File: config.mk
export PLATFORM = ihp-sg13g2
export DESIGN_NAME = spi_adc_responder
export DESIGN_NICKNAME = d
export VERILOG_FILES = /design/src/rtl/spi_adc_responder.sv
export SDC_FILE = /design/constraint.sdc
export NUM_CORES = 1
export LEC_CHECK = 0
export BUFFER_PORTS_ARGS = -buffer_cell sg13g2_buf_2
export CAP_MARGIN = 20
export CORE_UTILIZATION = 50
export CTS_CLUSTER_SIZE = 6
export DETAILED_ROUTE_END_ITERATION = 8
export PLACE_DENSITY = 0.7
export SLEW_MARGIN = 10
export SYNTH_ARGS = -nofsm -noshare
export SYNTH_HDL_FRONTEND = slang
export SYNTH_SLANG_ARGS = --single-unit
File: constraint.sdc
create_clock -name clk -period 3.3 [get_ports clk]
set_clock_uncertainty 0.05 [all_clocks]
set_input_delay 0.165 -clock clk [delete_from_list [all_inputs] [get_ports clk]]
set_output_delay 0.165 -clock clk [all_outputs]
set_load 0.01 [all_outputs]
File: src/rtl/spi_adc_responder.sv
// SPI ADC responder: emulates a 12-bit serial ADC output stage (null bit,
// MSB-first word, LSB-first repeat, zero tail), driven from an external SCK/CS
// that is oversampled in the clk domain.
module spi_adc_responder #(
  parameter int SYNC_STAGES = 2,
  parameter bit INVERT_OUT  = 1'b0
) (
  input  logic        clk,
  input  logic        reset,
  input  logic        sck_in,
  input  logic        cs_n_in,
  input  logic [11:0] sample_data,
  output logic        miso,
  output logic        miso_oe,
  output logic        busy,
  output logic        frame_done,
  output logic        short_frame
);

  typedef enum logic [2:0] {
    IDLE, SAMPLE, NULL_BIT, DATA_MSB, DATA_LSB, TAIL, WAIT_CS_HIGH
  } state_t;

  localparam logic [2:0] FLUSH_N = 3'(SYNC_STAGES);

  logic [SYNC_STAGES-1:0] sckSync, csSync;
  logic                   sckHist, csHist;
  logic                   sckNow, csNow, sckFall, csFall, csRise;
  logic [2:0]             flushCnt;
  logic                   flushDone;

  state_t      state, stateNext;
  logic [4:0]  f, fNext, fInc;
  logic [11:0] shadow, shadowNext;
  logic        misoNext, oeNext, busyNext, doneNext, shortNext;
  logic [3:0]  msbIdx, lsbIdx;

  assign sckNow  = sckSync[SYNC_STAGES-1];
  assign csNow   = csSync[SYNC_STAGES-1];
  assign sckFall = sckHist & ~sckNow;
  assign csFall  = csHist & ~csNow;
  assign csRise  = ~csHist & csNow;

  // Synchronizers plus one history flop each; reset to the idle-high level.
  always_ff @(posedge clk) begin
    if (reset) begin
      sckSync <= '1;
      csSync  <= '1;
      sckHist <= 1'b1;
      csHist  <= 1'b1;
    end else begin
      sckSync <= {sckSync[SYNC_STAGES-2:0], sck_in};
      csSync  <= {csSync[SYNC_STAGES-2:0], cs_n_in};
      sckHist <= sckNow;
      csHist  <= csNow;
    end
  end

  // After reset the synchronizers hold a forced 1; wait until the real pin
  // level has propagated before trusting cs_n as "high".
  always_ff @(posedge clk) begin
    if (reset)           flushCnt <= '0;
    else if (!flushDone) flushCnt <= flushCnt + 3'd1;
  end
  assign flushDone = (flushCnt >= FLUSH_N);

  // State, counter, shadow word and all outputs are registered together.
  always_ff @(posedge clk) begin
    if (reset) begin
      state       <= WAIT_CS_HIGH;
      f           <= '0;
      shadow      <= '0;
      miso        <= 1'b0;
      miso_oe     <= 1'b0;
      busy        <= 1'b0;
      frame_done  <= 1'b0;
      short_frame <= 1'b0;
    end else begin
      state       <= stateNext;
      f           <= fNext;
      shadow      <= shadowNext;
      miso        <= misoNext;
      miso_oe     <= oeNext;
      busy        <= busyNext;
      frame_done  <= doneNext;
      short_frame <= shortNext;
    end
  end

  assign fInc   = (f == 5'd31) ? f : f + 5'd1;
  assign msbIdx = 4'(5'd13 - fInc);
  assign lsbIdx = 4'(fInc - 5'd13);

  // Next-state and output decode; a CS rise always pre-empts an SCK fall.
  always_comb begin
    stateNext  = state;
    fNext      = f;
    shadowNext = shadow;
    misoNext   = miso;
    oeNext     = miso_oe;
    busyNext   = busy;
    doneNext   = 1'b0;
    shortNext  = 1'b0;
    case (state)
      WAIT_CS_HIGH: begin
        if (flushDone && csNow) stateNext = IDLE;
      end
      IDLE: begin
        if (csFall) begin
          shadowNext = sample_data;
          fNext      = '0;
          busyNext   = 1'b1;
          oeNext     = 1'b1;
          misoNext   = 1'b0;
          stateNext  = SAMPLE;
        end
      end
      default: begin
        if (csRise) begin
          oeNext    = 1'b0;
          misoNext  = 1'b0;
          busyNext  = 1'b0;
          stateNext = IDLE;
          if (f >= 5'd13) doneNext  = 1'b1;
          else            shortNext = 1'b1;
        end else if (sckFall) begin
          fNext = fInc;
          case (state)
            SAMPLE: begin
              misoNext  = 1'b0;
              stateNext = NULL_BIT;
            end
            NULL_BIT, DATA_MSB: begin
              misoNext = shadow[msbIdx] ^ INVERT_OUT;
              if (fInc >= 5'd13) stateNext = DATA_LSB;
              else               stateNext = DATA_MSB;
            end
            DATA_LSB: begin
              misoNext = shadow[lsbIdx] ^ INVERT_OUT;
              if (fInc >= 5'd24) stateNext = TAIL;
            end
            default: misoNext = 1'b0;
          endcase
        end
      end
    endcase
  end

endmodule
==> results of run 1 <==
[path summary, 6_finish.rpt]
check | startpoint | endpoint | slack [ns] | depth (start not counted)
min | cs_n_in | csSync[0] | 0.05 | 2
min reg2reg | csSync[0] | csSync[1] | 0.23 | 1
max | state[2] | miso | 1.71 | 7
max reg2reg | state[2] | miso | 1.71 | 7
[metrics by stage]
| stage | total power [W] | setup WS [ns] | cells | utilization |
|---|---|---|---|---|
| 4_1_cts | 0.000906 | 1.73 | 310 | 0.588 |
| 2_1_floorplan | 0.000680 | 2.19 | 275 | - |
| 5_1_grt | 0.000944 | 1.55 | 310 | 0.588 |
| 3_3_place_gp | 0.000697 | 1.83 | 294 | 0.564 |
| 6_report | 0.000903 | 1.71 | 310 | 0.588 |
| 3_5_place_dp | 0.000698 | 1.74 | 294 | 0.564 |
[final cells by class]
type | instances | area, sq um
repair buffers | 35 | 290
fillers | 397 | 2900
tie cells | 33 | 240
flip-flops and latches | 33 | 1620
clock buffers | 9 | 131
multi-input cells | 182 | 1750
clock inverters | 7 | 38.1
inverters | 11 | 59.9
[metal layers]
layer,part of all wire,track usage
Metal4,0.026,0
Metal5,0,0
Metal2,0.55,0.167
Metal3,0.43,0.0944
[registers in the layout (all words and copies together), names as in the netlist, 2 cells and up]
name      cells
shadow       12
f             5
flushCnt      3
state         3
csSync        2
sckSync       2
[Yosys cell counts (2+ instances only)]
library cell  number  area, sq um
inv_1             11         59.9
mux2_1             2         36.3
or3_1              4         50.8
nand3b_1           3         38.1
nor4_2             3         65.3
nand3_1            9         81.6
a21o_1             4         50.8
or2_1              9         81.6
a21oi_1           32          290
nand2b_2           2         29.0
buf_1              8         58.1
buf_2              5         45.4
a22oi_1            4         43.4
nor2_1            16          116
nand4_1            4         43.5
nand2_1           31          225
dfrbpq_1          33         1620
nor2b_1            7         63.5
and2_1             4         36.3
nor3_1             7         63.5
nand2b_1           9         81.6
o21ai_1           23          209
buf_8              2         47.2
or4_1              2         29.0
[power groups by stage]
stage          registers (W)  logic, W  clock network (W)
3_3_place_gp        0.000575  0.000122                  0
2_1_floorplan       0.000571  0.000109                  0
6_report            0.000570  0.000126           0.000208
3_5_place_dp        0.000575  0.000122                  0
4_1_cts             0.000569  0.000124           0.000213
5_1_grt             0.000572  0.000140           0.000233
[cell families after synthesis]
kind of cell	after synthesis	synth area share
AOI/OAI and AO/OA	65	0.173
xor gates and xnor gates	1	0.00403
buffers and inverters	27	0.0624
DFF	33	0.449
muxes	3	0.0206
other	1	0.00201
and+or+nand+nor	113	0.290
[critical path: cells and delay by family, from the launching register on]
family	cells	cell delay, ns
AO/OA/AOI/OAI	1	0.09
flip-flops	1	0.24
AND/OR/NAND/NOR	5	0.93
buffers and inverters	1	0.16
==> results.cfg, run 1 <==
[route]
drc_errors = 0
dr_wl_metal3_um = 2640
viasPerCell = 5.71
wl_metal2_um = 3360
via_count = 1770
drt-total-wl_um = 6150
ant_nets = 0
route.metal4.wl_um = 163
dr.pass1.iters = 4
dr.first_iter.drc_count = 102
avgRoutedWirePerCell_um = 19.9

[power]
seqPwrFrac = 0.631
swShare = 0.208
ir_drop_uv = 2390
power.density_nw_per_um2 = 219
p_leak_nw = 194
p_sw_w = 0.000188
clock_power_share = 0.230
internal_power_w = 0.000715
combPwrFrac = 0.139

[floorplanning]
die_area_sq_um = 14400
rows = 22
n_tap_cell = 0
die_y_um = 120
core_sq_um = 7030
ios = 21
start_util = 0.513
die_x_um = 120

[clock_network]
cts.sinks = 33
post_cts_resize_count = 0
cts_buffers = 9
clk_latency_ns = 0.22
cts_tree = done
hold_buffers = 0
ctsLongestPathBuffers = 2
h-tree-depth = 3
cts.root.buffer_cell = buf_4
path_clk_slew_ns = 0.04
cts_setup_buffers = 0

[placed_design]
place_hpwl_um = 4640
port_buffers = 20
dpl_cell_area_sq_um = 3960
gp_congestion = 0.473

[worst_setup_path]
path_class = reg -> reg
path_cells = buf_1 -> or3_1 -> a21o_1 -> nand4_1 -> nor4_2 -> nand4_1 -> nand3_1
crit_arrival_ns = 1.64
end_kind = register
critPathSlowestCell = nand4_1
cp_common_cell = nand4_1
cp_max_fo = 8
crit_required_ns = 3.36
critPathMaxStageDelay_ns = 0.38
crit_path_start_kind = register

[sta]
finalMaxSlewViolations = 0
rsz0062_at_grt = false
finalCritPeriodShare = 0.481
setup_viol = 0
holdWs_ns = 0.0526
fanout_violations = 0
tightest_slew_ns = 0.440
hold_viol = 0
period_minus_slack_ns = 1.59
relSlewSlack = 0.825
fmax_mhz = 630
setup_tns_ns = 0

[global_routing]
grtUsageTotal = 0.0631
grt_pass1_vias = 1725
grt_pass1_wl_um = 10100
grt_overflow_total = 0
grt_max_degree = 9
antenna_found_initial = 0

[cells_and_area]
final_nets = 321
syn_to_final_growth_pct = 14.6
final_layout_size_suffix_gt1_frac = 0.123
antennaDiodeCount = 0
design_area_sq_um = 4130
final_cell_mix = 33 x dfrbpq_1, 33 x tiehi, 32 x a21oi_1

[run_status]
status = completed

[min_path]
hp-class = in -> reg

[yosys]
ys_seq_area_frac = 0.449
yosys_warnings = 1
synth_area_sq_um = 3600
syn_avg_cell_area_sq_um = 14.8
synth_top_flop_cell = dfrbpq_1
ys_types = 33
synthCells = 243
ys_seq_elements = 33

[job]
cap_violations = 0
Power figures use the tool's default switching activity.
==> run 2, diff against run 1 <==
--- a/config.mk
+++ b/config.mk
@@ -5,6 +5,7 @@
 export SDC_FILE = /design/constraint.sdc
 export NUM_CORES = 1
 export LEC_CHECK = 0
+export ABC_AREA = 1
 export BUFFER_PORTS_ARGS = -buffer_cell sg13g2_buf_2
 export CAP_MARGIN = 20
 export CORE_UTILIZATION = 50
==> constraint.sdc (replaced) <==
create_clock -name clk -period 1.65 [get_ports clk]
set_clock_uncertainty 0.05 [all_clocks]
set_input_delay 0.0825 -clock clk [delete_from_list [all_inputs] [get_ports clk]]
set_output_delay 0.0825 -clock clk [all_outputs]
set_load 0.01 [all_outputs]
==> results.cfg, run 2 <==
[run_status]
status = completed

[cells_and_area]
final_cell_mix = 43 x inv_1, 33 x dfrbpq_1, 33 x tiehi
largest_reg_flops = 12
syn_to_final_growth_pct = 21.0
final_common_cell = inv_1
antennaDiodeCount = 0
top_regs = shadow x12, f x5
final_layout_size_suffix_gt1_frac = 0.158
design_area_sq_um = 3850
final_nets = 309
fin_util = 0.643
regMostFlops = shadow

[clock_network]
cts_buffers = 9
ctsLongestPathBuffers = 2
path_clk_slew_ns = 0.04
cts.root.buffer_cell = buf_4
post_cts_resize_count = 0
cts_setup_buffers = 0
cts.sinks = 33
hold_buffers = 6
cts_tree = done
clk_latency_ns = 0.22
h-tree-depth = 3

[floorplanning]
start_util = 0.532
ios = 21
n_tap_cell = 0
rows = 20
core_sq_um = 5990
die_area_sq_um = 13200
die_y_um = 115
die_x_um = 115

[sta]
rsz0062_at_grt = false
finalMaxSlewViolations = 0
setup_tns_ns = 0
fanout_violations = 0
fmax_mhz = 733
relSlewSlack = 0.919
period_minus_slack_ns = 1.36
finalCritPeriodShare = 0.827
hold_viol = 0
tightest_slew_ns = 0.202
setup_viol = 0
holdWs_ns = 0.0179

[min_path]
hp-class = in -> reg
min_from = sample_data[3]
min_to = shadow[3]
hold_depth = 3

[global_routing]
antenna_found_initial = 0
grt_pass1_wl_um = 8320
grt_overflow_total = 0
grt_max_degree = 9
grt_pass1_vias = 1510
grtUsageTotal = 0.0592

[placed_design]
place_hpwl_um = 3750
gp_congestion = 0.487
dpl_cell_area_sq_um = 3590
port_buffers = 20

[power]
ir_drop_uv = 6140
p_leak_nw = 151
power.density_nw_per_um2 = 518

[worst_setup_path]
crit_arrival_ns = 1.42
crit_required_ns = 1.70
r2r-end = miso
r2r_slack_ns = 0.29
end_kind = register
cp_max_fo = 8
r2r_start = f[2]
path_class = reg -> reg
crit_path_start_kind = register
reg2regPathDepth = 12

[route]
dr.pass1.iters = 4
viasPerCell = 4.99
ant_nets = 0
drc_errors = 0
dr.first_iter.drc_count = 102
drt-total-wl_um = 4940
via_count = 1487
avgRoutedWirePerCell_um = 16.6

[yosys]
yosys_warnings = 1
synth_largest_area_cell = dfrbpq_1
synthCells = 223
synth_top_flop_cell = dfrbpq_1
ys_types = 23
synthMostInstantiatedCell = inv_1
synth_common_cells = 36 x inv_1, 33 x dfrbpq_1, 28 x nand2_1
synth_area_sq_um = 3180
ys_seq_area_frac = 0.508
synth_top_area_share = 0.508
synth_area_leaders = dfrbpq_1 51%, a21oi_1 7.1%, o21ai_1 6.6%, nand2_1 6.4%, inv_1 6.2%
ys_seq_elements = 33
syn_avg_cell_area_sq_um = 14.3

[job]
cap_violations = 0
run 2: cell type report:
cell class	instances	area, sq um
multi-input combinational	144	1280
timing repair buffer	33	330
tie	33	240
inverter	39	218
clock buffer	9	131
sequential	33	1620
fill	320	2140
clock inverter	7	38.1
run 2: layer usage:
metal / up-vias / track usage / routed length, um
Metal1: 858 / - / -
Metal3: 31 / 0.0922 / 2230
Metal5: - / 0 / 0
Metal2: 598 / 0.152 / 2560
Metal4: 0 / 0 / 147
run 2: how the worst max path moves through the flow:
stage / depth (start not counted) / slack (ns) / end / startpoint
4_1_cts: 12 / 0.26 / f[1] / csSync[1]
3_3_place_gp: 12 / 0.27 / f[1] / csSync[1]
5_1_grt: 13 / 0.11 / miso / f[2]
6_report: 12 / 0.29 / miso / f[2]
3_5_place_dp: 8 / 0.29 / shadow[2] / state[1]
2_1_floorplan: 14 / 0.46 / miso / f[0]
run 2: kinds of logic (layout without fill, tap and decap cells):
group / count (synthesis) / after routing / synth area share
buf+inv: 45 / 88 / 0.0878
compound gates: 52 / 52 / 0.152
other cells: 1 / 33 / 0.00228
simple gates: 91 / 91 / 0.246
xor+xnor: 1 / 1 / 0.00456
flops: 33 / 33 / 0.508
run 2: critical path, stage by stage (launching register included):
cell and delay, ns:
dfrbpq_1 0.25, nand2_1 0.10, nor2_2 0.09, nand2_2 0.14, nand2_2 0.11, nand2_1 0.08, nand3_1 0.05, nand3b_1 0.11
nand2_1 0.07, nand2_2 0.05, nand2_2 0.04, nand2_2 0.05, a21oi_2 0.05
run 2: where the power goes:
| group | switching [W] | total, W | internal [W] |
|---|---|---|---|
| Combinational | 0.000250 | 0.000389 | 0.000139 |
| Clock | 0.000195 | 0.000408 | 0.000212 |
| Sequential | 0.0000328 | 0.00120 | 0.00117 |
| Total | 0.000478 | 0.00199 | 0.00152 |
run 2: through the flow:
stage,instances,total power (W),setup WS [ns]
2_1_floorplan,255,0.00151,0.459
3_3_place_gp,276,0.00159,0.273
3_5_place_dp,276,0.00158,0.289
4_1_cts,298,0.00201,0.264
5_1_grt,298,0.00210,0.106
6_report,298,0.00199,0.286
==> run 3, diff against run 2 <==
==> constraint.sdc (replaced) <==
create_clock -name clk -period 1.3 [get_ports clk]
set_clock_uncertainty 0.05 [all_clocks]
set_input_delay 0.065 -clock clk [delete_from_list [all_inputs] [get_ports clk]]
set_output_delay 0.065 -clock clk [all_outputs]
set_load 0.01 [all_outputs]
==> results.cfg, run 3 (synthesized netlist as in run 2, its figures left out) <==
[route]
dr_wl_metal3_um = 2280
ant_nets = 0
drt-total-wl_um = 5620
drc_errors = 0
dr.first_iter.drc_count = 118
via_count = 1655
avgRoutedWirePerCell_um = 17.1
viasPerCell = 5.05
route.metal4.wl_um = 174
wl_metal2_um = 3170
dr.pass1.iters = 4

[clock_network]
path_clk_slew_ns = 0.04
cts.root.buffer_cell = buf_4
clk_latency_ns = 0.23
cts.sinks = 33
ctsLongestPathBuffers = 2
h-tree-depth = 3
cts_tree = done
cts_buffers = 9

[sta]
period_minus_slack_ns = 1.25
relSlewSlack = 0.911
setup_viol = 0
rsz0062_at_grt = true
hold_viol = 0
finalMaxSlewViolations = 0
fmax_mhz = 798
finalCritPeriodShare = 0.964
fanout_violations = 0
holdWs_ns = 0.0324
setup_tns_ns = 0
tightest_slew_ns = 0.223

[global_routing]
grt_pass1_vias = 1685
grt_use_metal2 = 0.172
busiest_layer = Metal2
grt_pass1_wl_um = 9150
grtUsageTotal = 0.0644
metal4_usage = 0
antenna_found_initial = 0
grt_max_degree = 9
use_metal3 = 0.0953
grt_overflow_total = 0

[worst_setup_path]
end_kind = register
crit_required_ns = 1.35
path_class = reg -> reg
r2r-end = f[3]
r2r_slack_ns = 0.05
cp_max_fo = 5
r2r_start = state[0]
crit_arrival_ns = 1.30
reg2regPathDepth = 11
crit_path_start_kind = register

[power]
ir_drop_uv = 6470
p_leak_nw = 133
power.density_nw_per_um2 = 630

[cells_and_area]
final_cell_mix = 40 x inv_1, 33 x tiehi, 29 x dfrbpq_1
regMostFlops = shadow
final_layout_size_suffix_gt1_frac = 0.213
top_regs = shadow x12, f x5
fillers = 299
largest_reg_flops = 12
final_common_cell = inv_1
antennaDiodeCount = 0
syn_to_final_growth_pct = 33.0
final_nets = 339

[job]
cap_violations = 0

[floorplanning]
ios = 21
core_sq_um = 5990
n_tap_cell = 0
die_x_um = 115
rows = 20
start_util = 0.532
die_y_um = 115
die_area_sq_um = 13200

[placed_design]
port_buffers = 20
gp_congestion = 0.491
place_hpwl_um = 4070

[min_path]
hp-class = in -> reg
min_to = shadow[6]
hold_depth = 3
min_from = sample_data[6]

[run_status]
status = completed
-- run 3: changes by cell type in the layout (fill, tap and decap cells not counted), sizes merged --
| cell | previous run | this run |
|---|---|---|
| buf | 36 | 58 |
| dlygate4sd3 | 6 | 14 |
-- run 3: per-stage QoR --
step           worst slack (ns)  instances   util  instance area (sq um)  total power, W
4_1_cts                  0.0234        316  0.678                   4060         0.00260
6_report                 0.0469        328  0.707                   4230         0.00267
5_1_grt                 -0.0475        328  0.707                   4230         0.00280
3_5_place_dp            -0.0579        283  0.609                   3650         0.00203
2_1_floorplan             0.109        255      -                   3410         0.00192
3_3_place_gp            -0.0550        283  0.609                   3650         0.00202
-- run 3: worst max-delay path, stage by stage, from the launching register on --
cell and delay [ns]:
dfrbpq_2 0.21, buf_1 0.09, nor3_1 0.05, inv_1 0.07
o21ai_1 0.14, nor2_2 0.09, inv_2 0.04, nor2_2 0.08
inv_2 0.06, nor2_2 0.10, o21ai_1 0.08, a21oi_1 0.07
-- run 3: how the worst max path moves through the flow --
stage,startpoint,endpoint,cells past startpoint
2_1_floorplan,f[0],miso,14
3_3_place_gp,state[1],f[3],13
3_5_place_dp,state[1],f[3],13
4_1_cts,state[2],f[3],11
5_1_grt,f[0],miso,13
6_report,state[0],f[3],11
-- run 3: power breakdown --
group          switching (W)  internal (W)
logic               0.000366      0.000247
registers          0.0000438       0.00148
clock network       0.000258      0.000269
-- run 3: timing repair --
action | 4_1_cts | 5_1_grt
gates cloned | 0 | 0
pin swaps | 2 | 9
hold buffers | 13 | 1
gates resized for setup | 2 | 22
endpoints found under the setup margin | 4 | 18
setup buffers | 4 | 11
hold endpoints to repair | 14 | 1
-- run 3: layout make-up --
class	instances	area [sq um]	share of cell area
Sequential cell	33	1620	0.384
Multi-Input combinational cell	144	1310	0.310
Clock buffer	9	131	0.0309
Clock inverter	7	38.1	0.00900
Inverter	39	227	0.0536
Timing Repair Buffer	63	662	0.156
Tie cell	33	240	0.0566
-- run 3: layer usage --
layer   part of all wire  vias up
Metal5                 0        -
Metal4             0.031        0
Metal3              0.41       49
Metal2              0.56      695
Metal1                 -      911
